### config.mk
export PLATFORM = ihp-sg13g2
export DESIGN_NAME = rr_mux_4to1
export DESIGN_NICKNAME = d
export VERILOG_FILES = /design/src/rtl/rr_mux_4to1.sv
export SDC_FILE = /design/constraint.sdc
export NUM_CORES = 1
export LEC_CHECK = 0
export ABC_CLOCK_PERIOD_IN_PS = 2900
export BUFFER_PORTS_ARGS = -buffer_cell sg13g2_buf_2
export CAP_MARGIN = 10
export CELL_PAD_IN_SITES_DETAIL_PLACEMENT = 0
export CELL_PAD_IN_SITES_GLOBAL_PLACEMENT = 1
export CORE_UTILIZATION = 42
export CTS_BUF_LIST = sg13g2_buf_16
export CTS_CLUSTER_SIZE = 6
export DETAILED_ROUTE_END_ITERATION = 10
export PLACE_DENSITY_LB_ADDON = 0.1
export RECOVER_POWER = 50
export SLEW_MARGIN = 20
export SYNTH_ARGS = -nofsm -noshare
export SYNTH_HDL_FRONTEND = slang
export SYNTH_SLANG_ARGS = --single-unit
### constraint.sdc
create_clock -name clk -period 2.9 [get_ports clk]
set_input_delay 0.145 -clock clk [delete_from_list [all_inputs] [get_ports clk]]
set_output_delay 0.145 -clock clk [all_outputs]
set_load 0.1 [all_outputs]
### src/rtl/rr_mux_4to1.sv
// Four-channel round-robin collector with a registered output stage.
// Each beat carries its source index, and packets may lock the grant until in_last.
module rr_mux_4to1 #(
    parameter int DATA_W  = 8,
    parameter bit LOCK_EN = 1'b1
) (
    input  logic                  clk,
    input  logic                  rst,
    input  logic [4*DATA_W-1:0]   in_data,
    input  logic [3:0]            in_valid,
    input  logic [3:0]            in_last,
    output logic [3:0]            in_ready,
    output logic [DATA_W-1:0]     out_data,
    output logic [1:0]            out_sel,
    output logic                  out_last,
    output logic                  out_valid,
    input  logic                  out_ready
);

    typedef enum logic {ARB, HOLD} state_t;

    state_t             state_reg, state_next;
    logic [1:0]         owner_reg, owner_next;
    logic [1:0]         last_grant_reg, last_grant_next;
    logic [3:0]         grant;
    logic [1:0]         grant_idx;
    logic [1:0]         scan_idx;
    logic               found;
    logic               load_en;
    logic               xfer;
    logic [DATA_W-1:0]  chan_data [4];

    genvar gi;
    generate
        for (gi = 0; gi < 4; gi++) begin : g_chan
            assign chan_data[gi] = in_data[gi*DATA_W +: DATA_W];
        end
    endgenerate

    // Scan starts one past the last served channel so every requester gets a turn.
    always_comb begin
        grant     = 4'b0000;
        grant_idx = 2'd0;
        scan_idx  = 2'd0;
        found     = 1'b0;
        if (state_reg == HOLD) begin
            if (in_valid[owner_reg]) begin
                grant[owner_reg] = 1'b1;
                grant_idx        = owner_reg;
            end
        end else begin
            for (int k = 1; k <= 4; k++) begin
                scan_idx = last_grant_reg + 2'(k);
                if (!found && in_valid[scan_idx]) begin
                    found           = 1'b1;
                    grant[scan_idx] = 1'b1;
                    grant_idx       = scan_idx;
                end
            end
        end
    end

    assign load_en  = ~out_valid | out_ready;
    assign in_ready = (load_en && !rst) ? grant : 4'b0000;
    assign xfer     = |(in_valid & in_ready);

    always_comb begin
        state_next      = state_reg;
        owner_next      = owner_reg;
        last_grant_next = last_grant_reg;
        if (xfer) begin
            case (state_reg)
                ARB: begin
                    if (in_last[grant_idx] || !LOCK_EN) begin
                        last_grant_next = grant_idx;
                    end else begin
                        state_next = HOLD;
                        owner_next = grant_idx;
                    end
                end
                HOLD: begin
                    if (in_last[owner_reg]) begin
                        state_next      = ARB;
                        last_grant_next = owner_reg;
                    end
                end
                default: state_next = ARB;
            endcase
        end
    end

    always_ff @(posedge clk) begin
        if (rst) begin
            state_reg      <= ARB;
            owner_reg      <= 2'd0;
            last_grant_reg <= 2'd3;
        end else begin
            state_reg      <= state_next;
            owner_reg      <= owner_next;
            last_grant_reg <= last_grant_next;
        end
    end

    // Accept and forward share the same cycle, so back-to-back beats leave no bubble.
    always_ff @(posedge clk) begin
        if (rst) begin
            out_valid <= 1'b0;
            out_data  <= '0;
            out_sel   <= 2'd0;
            out_last  <= 1'b0;
        end else if (load_en) begin
            out_valid <= xfer;
            if (xfer) begin
                out_data <= chan_data[grant_idx];
                out_sel  <= grant_idx;
                out_last <= in_last[grant_idx];
            end
        end
    end

endmodule
After elaboration in Yosys (flattened, before gate mapping). Cells that the tools add are included.

Add/sub/neg operators: 3. Order comparisons: 12. Eq/ne operators: 2. Multiplexer cells: 55. Bitwise logic cells: 9. Reductions and logical operators: 17.

Operators with widths (count): 4-bit two-way mux (10); 1-bit two-way mux (20); 2-bit by 3-bit less-than comparator with 1-bit output, second input constant (6); 8-bit binary-select mux with 2-bit select (1); 2-bit two-way mux (8); 8-bit two-way mux (2); 1-bit binary-select mux with 2-bit select (7); 4-bit bitwise OR (3); 1-bit demux with 2-bit select (5); 2-bit by 1-bit greater-or-equal comparator with 1-bit output, second input constant (5); 1-bit logical AND (9); 3-bit AND reduction (2); 2-bit adder, second input constant (2); 4-bit bitwise AND (1); 1-bit zero test (4); 2-bit one-hot mux with 2 select lines (1); 4-bit OR reduction (1); 3-bit greater-or-equal comparator, second input constant (1); 1-bit inverter (3); 2-bit inverter with 3-bit output (1); 2-bit by 1-bit adder with 2-bit output, second input constant (1); 2-bit by 1-bit inequality test with 1-bit output, second input constant (1); 2-bit inequality test, second input constant (1); 1-bit one-hot mux with 2 select lines (1); 2 further kinds (2).

Register bits after elaboration: 17. Bits of input ports: 43. Output and inout bits: 16. Word-level logic and storage cells: 105.

Logic depth before layout (Yosys ltp). Gate-level depths: netlist of run 1.

Depth after elaboration: 21. Gate-level depth with buffers: 10. Depth with buffers taken out: 7.

Worst setup path after synthesis of run 1. OpenSTA, ideal clock, no wires.

Kind: register to register. Start point: register out_valid. End point: register owner_reg[1]. Library setup time: 0.122 ns. Arrival: 1.346 ns. Required time: 2.778 ns. Slack: 1.432 ns. Stages on the path, launching flop included: 9. Path buffers: 1. Clock period less this slack: 1.468 ns. Path through: dfrbpq_1 -> nand2b_1 -> nor2b_2 -> and2_1 -> a22oi_1 -> nand2_2 -> buf_8 -> nand2_2 -> mux2_1.

Word-level cells in the longest chain between the ends: 7.

Ends and longest elaborated chain: start, declared (line 16) `output logic out_valid,`; start signal, assigned (line 112) `out_valid <= xfer;`; 1-bit inverter (line 63) `assign load_en = ~out_valid | out_ready;`; 1-bit bitwise OR (line 63); 1-bit logical AND (line 64) `assign in_ready = (load_en && !rst) ? grant : 4'b0000;`; 4-bit two-way mux (line 64); 4-bit bitwise AND (line 65) `assign xfer = |(in_valid & in_ready);`; 4-bit OR reduction (line 65); 3-bit AND reduction (no line); end signal, assigned (line 99) `owner_reg <= owner_next;`; end, declared (line 23) `logic [1:0] owner_reg, owner_next;`.

No other way between the ends. A chain may end at the register's enable or synchronous reset.

Worst setup path in the final report of run 1.
Start point: register last_grant_reg[0]. End point: register out_data[5].

Word-level cells in the longest chain between the ends: 21. Elaborated cells on any way between the ends: 67. Classes of those cells: add/sub (3); order compare (8); mux (39); bitwise (5); reduce/logical (12).

Ends and longest elaborated chain: start, declared (line 24) `logic [1:0] last_grant_reg, last_grant_next;`; start signal, assigned (line 100) `last_grant_reg <= last_grant_next;`; parallel branches: the longest is 21 deep, another holds 2-bit by 3-bit less-than comparator with 1-bit output; end signal, assigned (line 114) `out_data <= chan_data[grant_idx];`; end, declared (line 13) `output logic [DATA_W-1:0] out_data,`.

Several ways; the timed one is not identified. The select of a mux whose other input is x is not followed.

==> flow_summary.yaml, run 1 <==
run_status:
  status: "complete, no violations"
critical_path:
  setup.worst_path.start_class: "flop"
  cp_max_fo: 8
  critPathKind: "flop to flop"
  critPathTopFamily: "buffers and inverters"
  required_ns: 2.91
  r2r_start: "last_grant_reg[0]$_SDFFE_PP1P_"
  crit_slowest_cell: "a21oi_1"
  r2r_slack_ns: 1.09
  reg2reg_depth: 9
  arrival_ns: 1.82
  end_kind: "flop"
  crit_path_cell_trace: "nand2b_1, nand3b_1, a21oi_1, buf_1, buf_1, mux2_1, nand2_1, mux2_1, a21oi_1"
  r2r-end: "out_data[5]$_SDFFE_PP0P_"
  max_stage_delay_ns: 0.32
  path_buf_inv: 2
cts:
  cts_setup_buffers: 0
  ctsResizeCount: 0
  cts_root_buffer: "buf_16"
  clkLatencyLatePin_ns: 0.13
  cts_buffers: 5
  cts_tree: "built"
  clock_sinks: 17
  clk_pin_slew_worst_paths_ns: 0.02
  htree_levels: 2
  ctsHoldBuffers: 0
  clockBufferDepth: 2
floorplan:
  die_w_um: 114.0
  fp.dieH_um: 114.0
  die-area_um2: 13000
  start_util_pct: 44.05
  num_rows: 20
  ioPinCount: 59
  tapCellCount: 0
  design.core.area_um2: 5951
finish:
  drive_above_1_share_pct: 21.29
  fin_util_pct: 57.10
  area_growth_pct: 29.62
  fillCellCount: 367
  layout.nets: 305
  n_antenna_cell: 0
  largest_reg_flops: 8
  top_register: "out_data"
synthesis:
  synth_top_cell_area_share_pct: 31.77
  syn_area_per_cell_um2: 14.73
  synth_area_um2: 2622
  yosysMostFrequentCell: "mux2_1"
  ys_warn_count: 1
  synth.distinct_cells: 29
  syn_inst: 178
  ys_ff_latch: 17
  seq_area_frac_synth_pct: 31.77
  ys_top_cells_by_count: "mux2_1 (25), nand2_1 (23), a21oi_1 (21), dfrbpq_1 (17), inv_1 (16)"
  synth_area_leader_cell: "dfrbpq_1"
  ys_top_cells_by_area: "dfrbpq_1 (32%), mux2_1 (17%), a21oi_1 (7.3%), nand2_1 (6.4%), inv_1 (3.3%)"
  synth_ff_type: "dfrbpq_1"
power:
  powerDensity_nw_per_um2: 411.1
  total_power_w: 0.001397
  vdd_drop_max_mv: 4.900
  p_leak_nw: 173.6
hold_path:
  whs_path_depth: 3
  hp-class: "primary input to flop"
  min_from: "out_ready"
  hold_end: "out_valid$_SDFFE_PP0P_"
global_routing:
  grt_first_pass_wirelength_mm: 9.072
  grt.total_usage_pct: 6.259
  grt_max_degree: 9
  antenna_found_initial: 0
  grt-ovfl-total: 0
  grt_pass1_vias: 1528
route:
  wire_per_inst_um: 21.46
  viasPerCell: 5.369
  first_pass_iters: 4
  dr_total_vias: 1412
  drt_iter0_drc: 49
  postRouteWirelength_mm: 5.645
  final_antenna_net_count: 0
  route.detailed.drc: 0
place:
  dp_slack_ns: 1.096
  dp_hpwl_mm: 4.726
  globalplace.congestion: 0.5295
  portBuffers: 58
sta:
  maxClockFrequency_mhz: 551.7
  rsz0062_at_grt: "false"
  relSlewSlack_pct: 82.67
  final-setup-viol-count: 0
  finClkSkew_ns: 0.001826
  period_needed_ns: 1.813
  whs_ns: 0.2276
  final.setup.tns_ns: 0
  worst_slack_ns: 1.087
  finalHoldViolations: 0
  worstMarginPinSlew_ns: 0.4345
  slew_viol_final: 0
  drv_fanout: 0
  fin_crit_sh_pct: 62.50
flow_run:
  drv_cap: 0
[how the worst max path moves through the flow]
stage               slack [ns]                            from  cells after the start                         to
finish                    1.09  last_grant_reg[0]$_SDFFE_PP1P_                      9   out_data[5]$_SDFFE_PP0P_
global route              0.92  last_grant_reg[0]$_SDFFE_PP1P_                      9   out_data[5]$_SDFFE_PP0P_
CTS                       1.10  last_grant_reg[0]$_SDFFE_PP1P_                      9   out_data[6]$_SDFFE_PP0P_
detailed placement        1.10  last_grant_reg[0]$_SDFFE_PP1P_                      9   out_data[6]$_SDFFE_PP0P_
global placement          1.10  last_grant_reg[0]$_SDFFE_PP1P_                      9   out_data[6]$_SDFFE_PP0P_
floorplan                 1.43          out_valid$_SDFFE_PP0P_                      8  owner_reg[1]$_SDFFE_PP0P_
[where the power goes]
part | switching, W | internal [W]
logic | 0.000392 | 0.000227
clock network | 0.0000852 | 0.000254
registers | 0.0000315 | 0.000408
total | 0.000509 | 0.000888
[per-layer routing]
layer | part of all wire [%] | routed length (um) | track usage (%) | vias to the layer above
Metal5 | 0 | 0 | 0 | -
Metal4 | 0.74 | 42 | 0 | 0
Metal3 | 51 | 2854 | 11.56 | 13
Metal2 | 49 | 2748 | 13.66 | 629
Metal1 | - | - | - | 770
[tightest hold or removal path, stage by stage]
cell and delay [ns]:
buf_2 0.05, nand2b_1 0.07, a21oi_1 0.05
[per-stage QoR]
stage | cells | cell area, um^2
floorplan | 194 | 2738
global placement | 255 | 3182
detailed placement | 255 | 3182
CTS | 263 | 3426
global route | 263 | 3398
finish | 263 | 3398
[cell usage in the layout (no fill, tap or decap), types with 8 or more instances in the layout]
cell type	netlist	routed
a21oi_1	21	21
nand2_1	23	23
nor2_1	8	8
mux2_1	25	25
tiehi	1	17
and2_1	9	9
dfrbpq_1	17	17
buf_1	1	26
inv_1	16	19
nand2b_1	8	8
buf_2	1	43
[cell families after synthesis]
logic type,synth area share [%]
AND/OR/NAND/NOR,22.77
other,0.2768
buffers and inverters,10.04
flip-flops,31.77
multiplexers,20.21
AO/OA/AOI/OAI,14.94
[final cells by class]
| cell class | count | area, um^2 | share of cell area, % |
|---|---|---|---|
| tie | 17 | 123.4 | 3.631 |
| inverter | 18 | 101.6 | 2.990 |
| timing repair buffer | 69 | 578.8 | 17.03 |
| sequential | 17 | 832.8 | 24.51 |
| clock inverter | 3 | 16.33 | 0.4805 |
| clock buffer | 5 | 226.8 | 6.674 |
| multi-input combinational | 134 | 1519 | 44.69 |
(Power assumes the default switching activity.)
==> run 2, diff against run 1 <==
Settings changed: ABC_CLOCK_PERIOD_IN_PS 2900 to 1700, CORE_UTILIZATION 42 to 39.
Clock period 2.9 ns to 1.7 ns, I/O delays scaled along.
==> run 2 against run 1 <==
Net effect: clock-buffer cell count stayed put; clock power is 72% higher; register-to-register slack worse by 0.97 ns; fmax is 14% higher; core utilization is 3.9 points lower; critical endpoint is now last_grant_reg[0]$_SDFFE_PP1P_.
==> flow_summary.yaml, run 2 (same netlist as run 1, synthesis figures left out) <==
sta:
  finalHoldViolations: 0
  maxClockFrequency_mhz: 631.3
  final.setup.tns_ns: 0
  worstMarginPinSlew_ns: 0.4302
  rsz0062_at_grt: "false"
  finClkSkew_ns: 0.001759
  slew_viol_final: 0
  period_needed_ns: 1.584
  drv_fanout: 0
  fin_crit_sh_pct: 93.18
  final-setup-viol-count: 0
  relSlewSlack_pct: 82.84
floorplan:
  num_rows: 21
  start_util_pct: 40.48
  die-area_um2: 13690
  design.core.area_um2: 6477
  ioPinCount: 59
  fp.dieH_um: 117.0
  tapCellCount: 0
  die_w_um: 117.0
cts:
  cts_tree: "built"
  cts_root_buffer: "buf_16"
  ctsHoldBuffers: 0
  clock_sinks: 17
  htree_levels: 2
  cts_buffers: 5
  clockBufferDepth: 2
  clkLatencyLatePin_ns: 0.13
  clk_pin_slew_worst_paths_ns: 0.02
finish:
  n_antenna_cell: 0
  layout.nets: 310
  drive_above_1_share_pct: 22.39
  top_register: "out_data"
  largest_reg_flops: 8
  layout_common_cells: "buf_2 (46), buf_1 (27), mux2_1 (25)"
  area_growth_pct: 31.49
  fin_util_pct: 53.22
  final_common_cell: "buf_2"
global_routing:
  grt_pass1_vias: 1508
  grt_first_pass_wirelength_mm: 9.367
  grt-ovfl-total: 0
  grt.total_usage_pct: 6.157
  antenna_found_initial: 0
  grt_max_degree: 9
critical_path:
  r2r_slack_ns: 0.12
  setup.worst_path.start_class: "flop"
  r2r-end: "last_grant_reg[0]$_SDFFE_PP1P_"
  end_kind: "flop"
  cp_max_fo: 8
  arrival_ns: 1.60
  critPathKind: "flop to flop"
  reg2reg_depth: 8
  required_ns: 1.72
  r2r_start: "last_grant_reg[1]$_SDFFE_PP1P_"
route:
  final_antenna_net_count: 0
  viasPerCell: 5.183
  wire_per_inst_um: 22.29
  postRouteWirelength_mm: 5.975
  drt_iter0_drc: 69
  route.detailed.drc: 0
  dr_total_vias: 1389
  first_pass_iters: 4
hold_path:
  whs_path_depth: 2
  hold_end: "out_last$_SDFFE_PP0P_"
  hp-class: "primary input to flop"
  min_from: "rst"
power:
  p_leak_nw: 205.8
  powerDensity_nw_per_um2: 703.1
  vdd_drop_max_mv: 6.100
place:
  portBuffers: 58
  globalplace.congestion: 0.5233
  dp_hpwl_mm: 4.918
flow_run:
  drv_cap: 0
run_status:
  status: "complete, no violations"
[run 2: cell count changes in the layout (fill, tap and decap cells not counted), sizes merged]
cell	previous run	this run
buf	74	79
[run 2: power breakdown]
group	total, W	internal (W)	switching, W
clock network	0.000582	0.000433	0.000149
logic	0.00109	0.000411	0.000675
registers	0.000757	0.000695	0.0000613
[run 2: worst max path at each step]
stage	to	cells past startpoint	slack, ns	startpoint
floorplan	owner_reg[1]$_SDFFE_PP0P_	8	0.23	out_valid$_SDFFE_PP0P_
global placement	out_data[0]$_SDFFE_PP0P_	9	0.15	last_grant_reg[0]$_SDFFE_PP1P_
detailed placement	out_data[6]$_SDFFE_PP0P_	8	0.15	last_grant_reg[1]$_SDFFE_PP1P_
CTS	out_data[4]$_SDFFE_PP0P_	8	0.13	last_grant_reg[1]$_SDFFE_PP1P_
global route	out_last$_SDFFE_PP0P_	8	0.02	last_grant_reg[1]$_SDFFE_PP1P_
finish	last_grant_reg[0]$_SDFFE_PP1P_	8	0.12	last_grant_reg[1]$_SDFFE_PP1P_
[run 2: layout make-up]
| cell class | instances | area [um^2] |
|---|---|---|
| clock inverters | 3 | 16.33 |
| fillers | 402 | 3030 |
| repair buffers | 74 | 627.8 |
| flip-flops and latches | 17 | 832.8 |
| multi-input cells | 134 | 1519 |
| tie cells | 17 | 123.4 |
| inverters | 18 | 101.6 |
| clock buffers | 5 | 226.8 |
[run 2: critical path: stages (launching register included)]
cell and delay (ns):
dfrbpq_1 0.23, buf_1 0.18, a21oi_1 0.10, a221oi_1 0.28, o21ai_1 0.16, buf_2 0.11
a22oi_1 0.16, a21oi_1 0.10, or3_1 0.13
[run 2: routing by layer]
layer   track usage (%)  wire length, um  vias up
Metal3            10.39             2853       10
Metal1                -                -      779
Metal2            14.77             3065      600
Metal5                0                0        -
Metal4                0               56        0
[run 2: repair_timing]
item	in CTS	in global routing
resized for setup	0	0
setup endpoints to repair	0	5
setup buffers	0	2
[run 2: metrics by stage]
stage	std cells	cell area (um^2)	power (W)	setup slack, ns	hold slack, ns
floorplan	194	2738	0.001690	0.2320	0.2330
CTS	266	3458	0.002457	0.1278	0.1188
finish	268	3447	0.002424	0.1160	0.1286
global placement	258	3215	0.001864	0.1489	0.2622
global route	268	3447	0.002544	0.02285	0.1312
detailed placement	258	3215	0.001864	0.1531	0.2649
